File: src/rtl/hack_pkg.sv
// Shared definitions for the register file: default word width, sweep FSM states
// and an elaboration-time ceil(log2) helper.
package hack_pkg;

  localparam int unsigned WORD_W = 16;

  typedef enum logic {
    IDLE,
    SWEEP
  } sweep_state_e;

  function automatic int unsigned clog2(input int unsigned n);
    int unsigned r;
    r = 0;
    while ((64'd1 << r) < 64'(n)) begin
      r = r + 1;
    end
    return r;
  endfunction

endpackage

File: src/rtl/reg_cell.sv
// One storage word with async reset, synchronous clear and load enable.
module reg_cell #(
  parameter int unsigned WIDTH = 16
) (
  input  logic             clk,
  input  logic             rst_n,
  input  logic             load,
  input  logic             clear,
  input  logic [WIDTH-1:0] d,
  output logic [WIDTH-1:0] q
);

  always_ff @(posedge clk or negedge rst_n) begin
    if (!rst_n) begin
      q <= '0;
    end else if (clear) begin
      q <= '0;
    end else if (load) begin
      q <= d;
    end
  end

endmodule

File: src/rtl/reg_file.sv
// Two-read, one-write register file with optional write-to-read forwarding and a
// one-entry-per-cycle clear sweep that blocks writes while it runs.
module reg_file
  import hack_pkg::*;
#(
  parameter int unsigned WIDTH  = WORD_W,
  parameter int unsigned DEPTH  = 8,
  parameter int unsigned BYPASS = 1,
  localparam int unsigned AW    = clog2(DEPTH)
) (
  input  logic             clk,
  input  logic             rst_n,
  input  logic [WIDTH-1:0] in,
  input  logic             load,
  input  logic [AW-1:0]    waddr,
  input  logic [AW-1:0]    raddr_a,
  input  logic [AW-1:0]    raddr_b,
  input  logic             clear,
  output logic [WIDTH-1:0] out_a,
  output logic [WIDTH-1:0] out_b,
  output logic             busy,
  output logic             wr_ack,
  output logic             wr_drop
);

  localparam logic [AW:0]   Limit = (AW + 1)'(DEPTH);
  localparam logic [AW-1:0] Last  = AW'(DEPTH - 1);

  sweep_state_e   state;
  logic [AW-1:0]  ptr;
  logic [WIDTH-1:0] regs [DEPTH];

  logic waddr_ok, ra_ok, rb_ok;
  logic wr_ok, wr_rej;

  assign waddr_ok = {1'b0, waddr} < Limit;
  assign ra_ok    = {1'b0, raddr_a} < Limit;
  assign rb_ok    = {1'b0, raddr_b} < Limit;

  // Clear has priority over load; out-of-range loads are silently ignored.
  assign wr_ok  = load & ~busy & ~clear & waddr_ok;
  assign wr_rej = load & waddr_ok & (busy | clear);

  for (genvar i = 0; i < DEPTH; i++) begin : g_cell
    logic cell_load, cell_clr;
    assign cell_load = wr_ok && (waddr == AW'(i));
    assign cell_clr  = (state == SWEEP) && (ptr == AW'(i));

    reg_cell #(
      .WIDTH (WIDTH)
    ) u_cell (
      .clk   (clk),
      .rst_n (rst_n),
      .load  (cell_load),
      .clear (cell_clr),
      .d     (in),
      .q     (regs[i])
    );
  end

  always_comb begin
    out_a = '0;
    if (ra_ok) begin
      out_a = regs[raddr_a];
      if ((BYPASS != 0) && wr_ok && (waddr == raddr_a)) begin
        out_a = in;
      end
    end
  end

  always_comb begin
    out_b = '0;
    if (rb_ok) begin
      out_b = regs[raddr_b];
      if ((BYPASS != 0) && wr_ok && (waddr == raddr_b)) begin
        out_b = in;
      end
    end
  end

  always_ff @(posedge clk or negedge rst_n) begin
    if (!rst_n) begin
      state   <= IDLE;
      ptr     <= '0;
      busy    <= 1'b0;
      wr_ack  <= 1'b0;
      wr_drop <= 1'b0;
    end else begin
      wr_ack  <= wr_ok;
      wr_drop <= wr_rej;
      case (state)
        IDLE: begin
          if (clear) begin
            state <= SWEEP;
            ptr   <= '0;
            busy  <= 1'b1;
          end
        end
        SWEEP: begin
          if (ptr == Last) begin
            state <= IDLE;
            ptr   <= '0;
            busy  <= 1'b0;
          end else begin
            ptr <= ptr + 1'b1;
          end
        end
        default: begin
          state <= IDLE;
          ptr   <= '0;
          busy  <= 1'b0;
        end
      endcase
    end
  end

endmodule

File: config.mk
export PLATFORM = asap7
export DESIGN_NAME = reg_file
export DESIGN_NICKNAME = d
export VERILOG_FILES = /design/src/rtl/hack_pkg.sv /design/src/rtl/reg_cell.sv /design/src/rtl/reg_file.sv
export SDC_FILE = /design/constraint.sdc
export NUM_CORES = 1
export LEC_CHECK = 0
export ABC_AREA = 1
export BUFFER_PORTS_ARGS = -buffer_cell BUFx2_ASAP7_75t_R
export CAP_MARGIN = 20
export CORE_MARGIN = 1.2
export CORE_UTILIZATION = 50
export CORNER = TC
export CTS_BUF_LIST = BUFx4_ASAP7_75t_R BUFx8_ASAP7_75t_R
export CTS_CLUSTER_DIAMETER = 50
export DETAILED_ROUTE_END_ITERATION = 8
export PLACE_DENSITY = 0.69
export SYNTH_ARGS = -nofsm -noshare
export SYNTH_HDL_FRONTEND = slang
export SYNTH_SLANG_ARGS = --single-unit
File: constraint.sdc
# times in ps, capacitances in fF
create_clock -name clk -period 800 [get_ports clk]
set_input_delay 120 -clock clk [delete_from_list [all_inputs] [get_ports clk]]
set_output_delay 120 -clock clk [all_outputs]
set_load 5 [all_outputs]
==> impl_summary.log, run 1 <==
[metrics] outcome: completed
[metrics] Fin Clk Skew: roughly 9.2 ps
[metrics] internal cell power: 487.0 uW
[metrics] maximum clock rate: 1816 MHz
[metrics] post-CTS setup repair buffer count: 0
[metrics] Buffers & Inverters on Critical Path: 3
[metrics] number of levels the H-tree was split into: 4
[metrics] first-pass GRT wire length: 6018 um
[metrics] top-level port count: 64
[metrics] yosys synthesis warning count: 1
[metrics] initial core utilization: 50.91%
[metrics] dpl hpwl: 2749 um
[metrics] standard-cell row count: between 60 and 70
[metrics] final standard cell utilization of the core: 55.16%
[metrics] area of the multi-input gates: 88.33 um^2
[metrics] cell area after synthesis: 153.9 um^2
[metrics] width of the die: 19.95 um
[metrics] headroom to the max-slew limit: a little over a fifth
[metrics] CTS resizes: 0
[metrics] length of the first detailed-routing pass in iterations: 4
[metrics] DRT Wirelength: 3996 um
[metrics] number of hold buffers added after cts: 0
[metrics] number of remaining DRC errors: 0
[metrics] CP Capture Type: primary output
[metrics] clock tree from TritonCTS: done
[metrics] sequential share of power: 35.7%
[metrics] shortest clock period the worst path allows after layout: 550.7 ps
[metrics] initial detailed-routing violation count: between 200 and 300
[metrics] required arrival time at the worst endpoint: 680 ps
[metrics] part of the Yosys area used for sequential elements: 33.25%
[metrics] area share of the largest cell type after synthesis: 33.25%
[metrics] Largest stage delay, worst path: 63 ps
[metrics] total clock buffers created by CTS: 17
[metrics] Sum Neg Setup Slack: 0 ps
[metrics] root cell of the clock tree: BUFx4_ASAP7_75t_R
[metrics] combinational fraction of design power: 44.6%
[metrics] critical setup path kind: input pin to primary output
[metrics] WP data arrival: 431 ps
[metrics] number of global-route vias before repair: approximately 10000
[metrics] commonest non-fill, non-tap cells in the layout: NAND2x1_ASAP7_75t_R, AOI21x1_ASAP7_75t_R, OAI21x1_ASAP7_75t_R
[metrics] residual antenna-violating net count after detailed routing: 0
[metrics] period utilization: about 70%
[metrics] P_sw: 435.8 uW
[metrics] storage element area: 51.18 um^2
[metrics] number of storage elements in the synthesis netlist: 135
[metrics] CTS sink count: 135
[metrics] slowest library cell on the worst path: XOR2x2_ASAP7_75t_R
[metrics] cell repeated most along the worst path: BUFx3_ASAP7_75t_R
[metrics] Layout Nets: 1400
[metrics] clock-pin slew on the worst setup and hold paths: 20 ps
[metrics] setup repair after global routing missed its margin: false
[metrics] MaxCap Viol Count: 0
[metrics] kind of path behind the tightest hold check: input pin to async pin
[metrics] pin count of the biggest net entering global routing: 70
[metrics] vias post-DR: 11590
[metrics] height of the die: 19.95 um
[metrics] fraction of layout cells with a size suffix above 1: 10.55%
[metrics] worst-skew pair later-pin latency: 85 ps
[metrics] post-synthesis cell count: 1240
[metrics] area of placed instances: between 150 and 200 um^2
[metrics] VDD IR-drop max: 0.001778 V
[metrics] top area cells in the synthesized netlist: DFFASRHQNx1_ASAP7_75t_R, NAND2x1_ASAP7_75t_R, AOI21x1_ASAP7_75t_R
[metrics] Slew @ Worst Pin: 252.4 ps
[metrics] area leader, netlist: DFFASRHQNx1_ASAP7_75t_R
[metrics] commonest non-fill, non-tap cell in the layout: NAND2x1_ASAP7_75t_R
[metrics] Static Leakage: between 100 and 150 nW
[metrics] core region area: about 300 um^2
[metrics] detailed-route vias per instance: 7.665
[metrics] port bufs: 63
[metrics] number of hold violations in the final report: 0
[metrics] Syn-to-layout area delta: 8.335%
[metrics] family with the most delay on the worst path: buffers and inverters
[metrics] weighted congestion reported at the end of routability-driven placement: 0.5803
[metrics] Layout Cell Area excl Fill: 166.8 um^2
[metrics] Avg Inst Size Synth: 0.1241 um^2
[metrics] count of filler cells inserted in the layout: 1708
[metrics] CTS max path bufs: 2
[metrics] relative contribution of the clock network to total power: 19.8%
[metrics] switching share of power: a little under half
[metrics] ratio of total power to cell area: 5534 nW/um^2
[metrics] Setup crit start kind: input pin
[metrics] max-slew violation total from the final report: 0
[metrics] Inserted Diodes: 0
[metrics] total congestion overflow after global routing: 0
[metrics] GRT Util Overall: 12.40%
[metrics] Die Area: around 400 um^2
[metrics] number of distinct library cell variants in the gate-level netlist after synthesis: 26
[metrics] Setup Viol. Count Final: 0
[metrics] biggest fanout along the worst timing path: 51
[metrics] drt wl/cell: 2.643 um
[metrics] worst-path cell chain: BUFx3 > BUFx3 > XOR2x2 > NOR2x1 > NAND2x2 > NAND2x1 > OAI21x1 > BUFx2
-- final timing paths --
check | startpoint | to | slack [ps] | cells past startpoint
max in group asynchronous | rst_n | g_cell[6].u_cell.q[12]$_DFFE_PN0P_ | 581 | 2
min in group clk | load | wr_drop$_DFF_PN0_ | 56 | 2
hold reg to reg | g_cell[4].u_cell.q[1]$_DFFE_PN0P_ | g_cell[4].u_cell.q[1]$_DFFE_PN0P_ | 57 | 1
setup / recovery | raddr_b[1] | out_b[8] | 249 | 8
hold / removal | rst_n | busy$_DFFE_PN0P_ | 49 | 1
setup reg to reg | busy$_DFFE_PN0P_ | g_cell[4].u_cell.q[5]$_DFFE_PN0P_ | 377 | 6
-- cell usage after synthesis (all sizes together) --
cell and n:
OR3 6, OA21 1, AO32 1, AND2 11, AO21 110, NAND3 1, NOR2 91, AND3 7
TIEHI 1, DFFASRHQN 135, AOI21 182, AO221 1, INV 128, NAND2 282, XOR2 6, BUF 101
AO22 1, OAI21 175
-- layout make-up --
cell class	instances	share of cell area, %
clock buffers	19	1.950
clock inverters	13	1.312
inverters	128	3.462
multi-input cells	875	52.97
flip-flops and latches	135	30.69
well taps	128	2.238
tie cells	135	3.541
repair buffers	79	3.838
-- through the flow --
stage | cells | worst slack (ps) | hold slack, ps | power (mW)
final | 1512 | 249.3 | 49.46 | 0.9229
after global routing | 1512 | 244.9 | 51.80 | 0.9543
after CTS | 1512 | 251.7 | 56.60 | 0.9222
after detailed placement | 1480 | 251.7 | 57.10 | 0.7432
after global placement | 1477 | 250.5 | 56.67 | 0.7313
after floorplan | 1374 | 385.4 | 54.69 | 0.6753
-- worst register-to-register path, stage delays in order, from the launching register on --
cell                     delay (ps)
DFFASRHQNx1_ASAP7_75t_R          74
NAND3x2_ASAP7_75t_R              38
INVx3_ASAP7_75t_R                58
NAND2x1_ASAP7_75t_R             125
INVx3_ASAP7_75t_R                67
OAI21x1_ASAP7_75t_R              33
OAI21x1_ASAP7_75t_R              17
-- power groups by stage --
stage	registers, mW	clock network [mW]	logic (mW)
2_1_floorplan	0.320	0	0.355
3_3_place_gp	0.333	0	0.398
3_5_place_dp	0.334	0	0.409
4_1_cts	0.329	0.182	0.411
5_1_grt	0.334	0.190	0.431
6_report	0.329	0.182	0.411
-- logic make-up (layout without fill, tap and decap cells) --
family,count (synthesis),count (layout),share of synthesized area (%)
AOI/OAI and AO/OA,471,471,33.63
and+or+nand+nor,398,398,23.13
buffers and inverters,229,239,9.340
DFF,135,135,33.25
xor gates and xnor gates,6,6,0.6252
other,1,135,0.02842
-- per-layer routing --
layer	track usage [%]	routed length (um)	share of wire, %	vias up
M1	-	-	-	4117
M2	28.60	1407	35	6594
M3	26.37	2053	51	830
M4	3.055	478	12	49
M5	2.071	56	1.4	0
M6	0	0	0	0
M7	0	0	0	-
-- registers in the layout, summed over array words and instances, names as in the netlist --
name,count
g_cell.u_cell.q,128
state,1
wr_drop,1
wr_ack,1
busy,1
ptr,3
Note: power is estimated with default switching activity, not from simulation.
==> run 2, diff against run 1 <==
--- a/config.mk
+++ b/config.mk
@@ -14,7 +14,7 @@
 export CTS_BUF_LIST = BUFx4_ASAP7_75t_R BUFx8_ASAP7_75t_R
 export CTS_CLUSTER_DIAMETER = 50
 export DETAILED_ROUTE_END_ITERATION = 8
-export PLACE_DENSITY = 0.69
+export PLACE_DENSITY = 0.72
 export SYNTH_ARGS = -nofsm -noshare
 export SYNTH_HDL_FRONTEND = slang
 export SYNTH_SLANG_ARGS = --single-unit
==> constraint.sdc (replaced) <==
# times in ps, capacitances in fF
create_clock -name clk -period 470 [get_ports clk]
set_input_delay 70.5 -clock clk [delete_from_list [all_inputs] [get_ports clk]]
set_output_delay 70.5 -clock clk [all_outputs]
set_load 5 [all_outputs]
==> run 2 against run 1 <==
Effect of this change: first-iteration DRC count fell by 5.5%; sequential cell count is the same; global-route usage hardly changed; sequential share of layout area down 0.16 points; combinational power is 70% higher; core utilization rose by 0.29 points; power up 69%; clock power is 67% higher; largest cell class unchanged; largest power group unchanged; highest routed layer unchanged.
==> impl_summary.log, run 2 (synthesis gave the netlist of run 1 again) <==
[metrics] outcome: completed
[metrics] CTS max path bufs: 2 (unchanged)
[metrics] count of filler cells inserted in the layout: 1650 (-3.4%)
[metrics] MaxCap Viol Count: 0 (unchanged)
[metrics] required arrival time at the worst endpoint: 400 ps (-281 ps)
[metrics] Setup Viol. Count Final: 0 (unchanged)
[metrics] first-pass GRT wire length: 6041 um (+0.38%)
[metrics] GR Layer Usage M4: 2.867% (-0.19 points)
[metrics] DRT Wirelength: 3979 um (-0.43%)
[metrics] width of the die: 19.95 um (unchanged)
[metrics] Largest register FFs: 128 (unchanged)
[metrics] residual antenna-violating net count after detailed routing: 0 (unchanged)
[metrics] worst-skew pair later-pin latency: 82 ps (-3 ps)
[metrics] core region area: 302.3 um^2 (unchanged)
[metrics] length of the first detailed-routing pass in iterations: 4 (unchanged)
[metrics] Inserted Diodes: 0 (unchanged)
[metrics] period utilization: 92.14%
[metrics] area of the multi-input gates: 88.33 um^2 (unchanged)
[metrics] Fin Clk Skew: 6.136 ps (-3.085 ps)
[metrics] top-level port count: 64 (unchanged)
[metrics] kind of path behind the tightest hold check: input pin to async pin
[metrics] reg-to-reg startpoint: state$_DFF_PN0_
[metrics] VDD IR-drop max: 0.002707 V (+52%)
[metrics] WP data arrival: 363 ps (-68 ps)
[metrics] Layout Nets: 1410 (+0.71%)
[metrics] root cell of the clock tree: BUFx4_ASAP7_75t_R
[metrics] detailed-route vias per instance: 7.659 (about the same)
[metrics] shortest clock period the worst path allows after layout: 433.1 ps
[metrics] total congestion overflow after global routing: 0 (unchanged)
[metrics] maximum clock rate: 2309 MHz
[metrics] Sum Neg Setup Slack: 0 ps (unchanged)
[metrics] critical setup path kind: flop to primary output
[metrics] headroom to the max-slew limit: 24.93% (+3.8 points)
[metrics] Static Leakage: 112.1 nW (+0.89%)
[metrics] Die Area: 397.8 um^2 (unchanged)
[metrics] dpl hpwl: 2709 um (-1.4%)
[metrics] CP Capture Type: primary output
[metrics] Worst Setup SP: busy$_DFFE_PN0P_
[metrics] pin count of the biggest net entering global routing: 65 (-7.1%)
[metrics] number of hold buffers added after cts: 0 (unchanged)
[metrics] CTS sink count: 135 (unchanged)
[metrics] ratio of total power to cell area: 9287 nW/um^2 (+68%)
[metrics] initial core utilization: 50.91% (unchanged)
[metrics] GRT Util Overall: 12.40% (about the same)
[metrics] number of remaining DRC errors: 0 (unchanged)
[metrics] initial detailed-routing violation count: 260 (-5.5%)
[metrics] Regs by FF count: g_cell.u_cell.q: 128 flops, ptr: 3 flops
[metrics] global-route M3 utilization: 26.13% (-0.24 points)
[metrics] total clock buffers created by CTS: 17 (unchanged)
[metrics] Slew @ Worst Pin: 240.2 ps (-12.19 ps)
[metrics] vias post-DR: 11660 (+0.58%)
[metrics] post-CTS setup repair buffer count: 0 (unchanged)
[metrics] port bufs: 63 (unchanged)
[metrics] number of global-route vias before repair: 10420 (+1.5%)
[metrics] register with the most flip-flops: g_cell.u_cell.q
[metrics] commonest non-fill, non-tap cell in the layout: NAND2x1_ASAP7_75t_R
[metrics] Syn-to-layout area delta: 8.914%
[metrics] height of the die: 19.95 um (unchanged)
[metrics] biggest fanout along the worst timing path: 16 (-69%)
[metrics] clock tree from TritonCTS: done
[metrics] number of hold violations in the final report: 0 (unchanged)
[metrics] weighted congestion reported at the end of routability-driven placement: 0.5989 (+3.2%)
[metrics] fraction of layout cells with a size suffix above 1: 11.19% (+0.64 points)
[metrics] CTS resizes: 0 (unchanged)
[metrics] number of levels the H-tree was split into: 4 (unchanged)
[metrics] Setup crit start kind: flop
[metrics] M2 track demand over resource in global routing: 29.23% (+0.63 points)
[metrics] standard-cell row count: 64 (unchanged)
[metrics] commonest non-fill, non-tap cells in the layout: NAND2x1_ASAP7_75t_R, AOI21x1_ASAP7_75t_R, OAI21x1_ASAP7_75t_R
[metrics] drt wl/cell: 2.614 um (-1.1%)
[metrics] storage element area: 51.18 um^2 (unchanged)
[metrics] Top Usage Layer GRT: M2
[metrics] final standard cell utilization of the core: 55.45% (+0.29 points)
[metrics] max-slew violation total from the final report: 0 (unchanged)
[metrics] setup repair after global routing missed its margin: false
[metrics] clock-pin slew on the worst setup and hold paths: 22 ps (+2 ps)
run 2: cell count changes in the layout (fill, tap and decap cells not counted):
cell                      before  now
BUFx8_ASAP7_75t_R             18   17
BUFx10_ASAP7_75t_R             2    0
BUFx3_ASAP7_75t_R             14   20
BUFx6f_ASAP7_75t_R             2    8
INVx6_ASAP7_75t_R              4    2
CKINVDCx6p67_ASAP7_75t_R       0    2
INVx4_ASAP7_75t_R              1    3
INVx3_ASAP7_75t_R              5    6
CKINVDCx5p33_ASAP7_75t_R       4    2
run 2: per-layer routing:
| metal | share of wire (%) | routed length [um] |
|---|---|---|
| M2 | 34 | 1339 |
| M3 | 51 | 2026 |
| M4 | 14 | 553 |
| M5 | 1.5 | 59 |
| M6 | 0 | 0 |
| M7 | 0 | 0 |
run 2: critical path, cell delays in order (launching register included):
cell and delay [ps]:
DFFASRHQNx1_ASAP7_75t_R 74, NAND3x2_ASAP7_75t_R 38, NOR2x1_ASAP7_75t_R 29, NAND2x2_ASAP7_75t_R 60
NAND2x1_ASAP7_75t_R 23, OAI21x1_ASAP7_75t_R 19, BUFx2_ASAP7_75t_R 31
run 2: area by class of cell:
cell class / count / area share (%)
clock inverter: 14 / 1.348
timing repair buffer: 89 / 4.409
multi-input combinational: 875 / 52.69
inverter: 128 / 3.444
sequential: 135 / 30.53
tap: 128 / 2.226
clock buffer: 18 / 1.835
tie: 135 / 3.522
run 2: where the power goes:
part | switching, mW | leakage [nW] | total, mW | internal, mW
logic | 0.459 | 85.9 | 0.697 | 0.238
registers | 0.121 | 20.3 | 0.556 | 0.435
clock network | 0.160 | 5.91 | 0.304 | 0.143
total | 0.741 | 112 | 1.56 | 0.816
run 2: final timing paths:
kind,end,slack (ps),cells past startpoint
setup reg to reg,g_cell[6].u_cell.q[2]$_DFFE_PN0P_,110,5
hold / removal,g_cell[1].u_cell.q[12]$_DFFE_PN0P_,6,1
min in group clk,wr_drop$_DFF_PN0_,10,2
max in group asynchronous,g_cell[5].u_cell.q[10]$_DFFE_PN0P_,321,2
setup / recovery,out_b[10],37,6
hold reg to reg,g_cell[4].u_cell.q[5]$_DFFE_PN0P_,57,1
run 2: through the flow:
| step | setup WS (ps) | cells | power, mW | hold WS [ps] | cell area [um^2] |
|---|---|---|---|---|---|
| after CTS | 38.28 | 1522 | 1.555 | 8.565 | 167.6 |
| after detailed placement | 88.91 | 1490 | 1.257 | 56.77 | 162.3 |
| after global placement | 90.94 | 1490 | 1.248 | 56.68 | 162.3 |
| final | 36.94 | 1522 | 1.557 | 5.831 | 167.6 |
| after global routing | 25.48 | 1522 | 1.608 | 3.983 | 167.6 |
| after floorplan | 154.4 | 1374 | 1.149 | 49.34 | 159.8 |
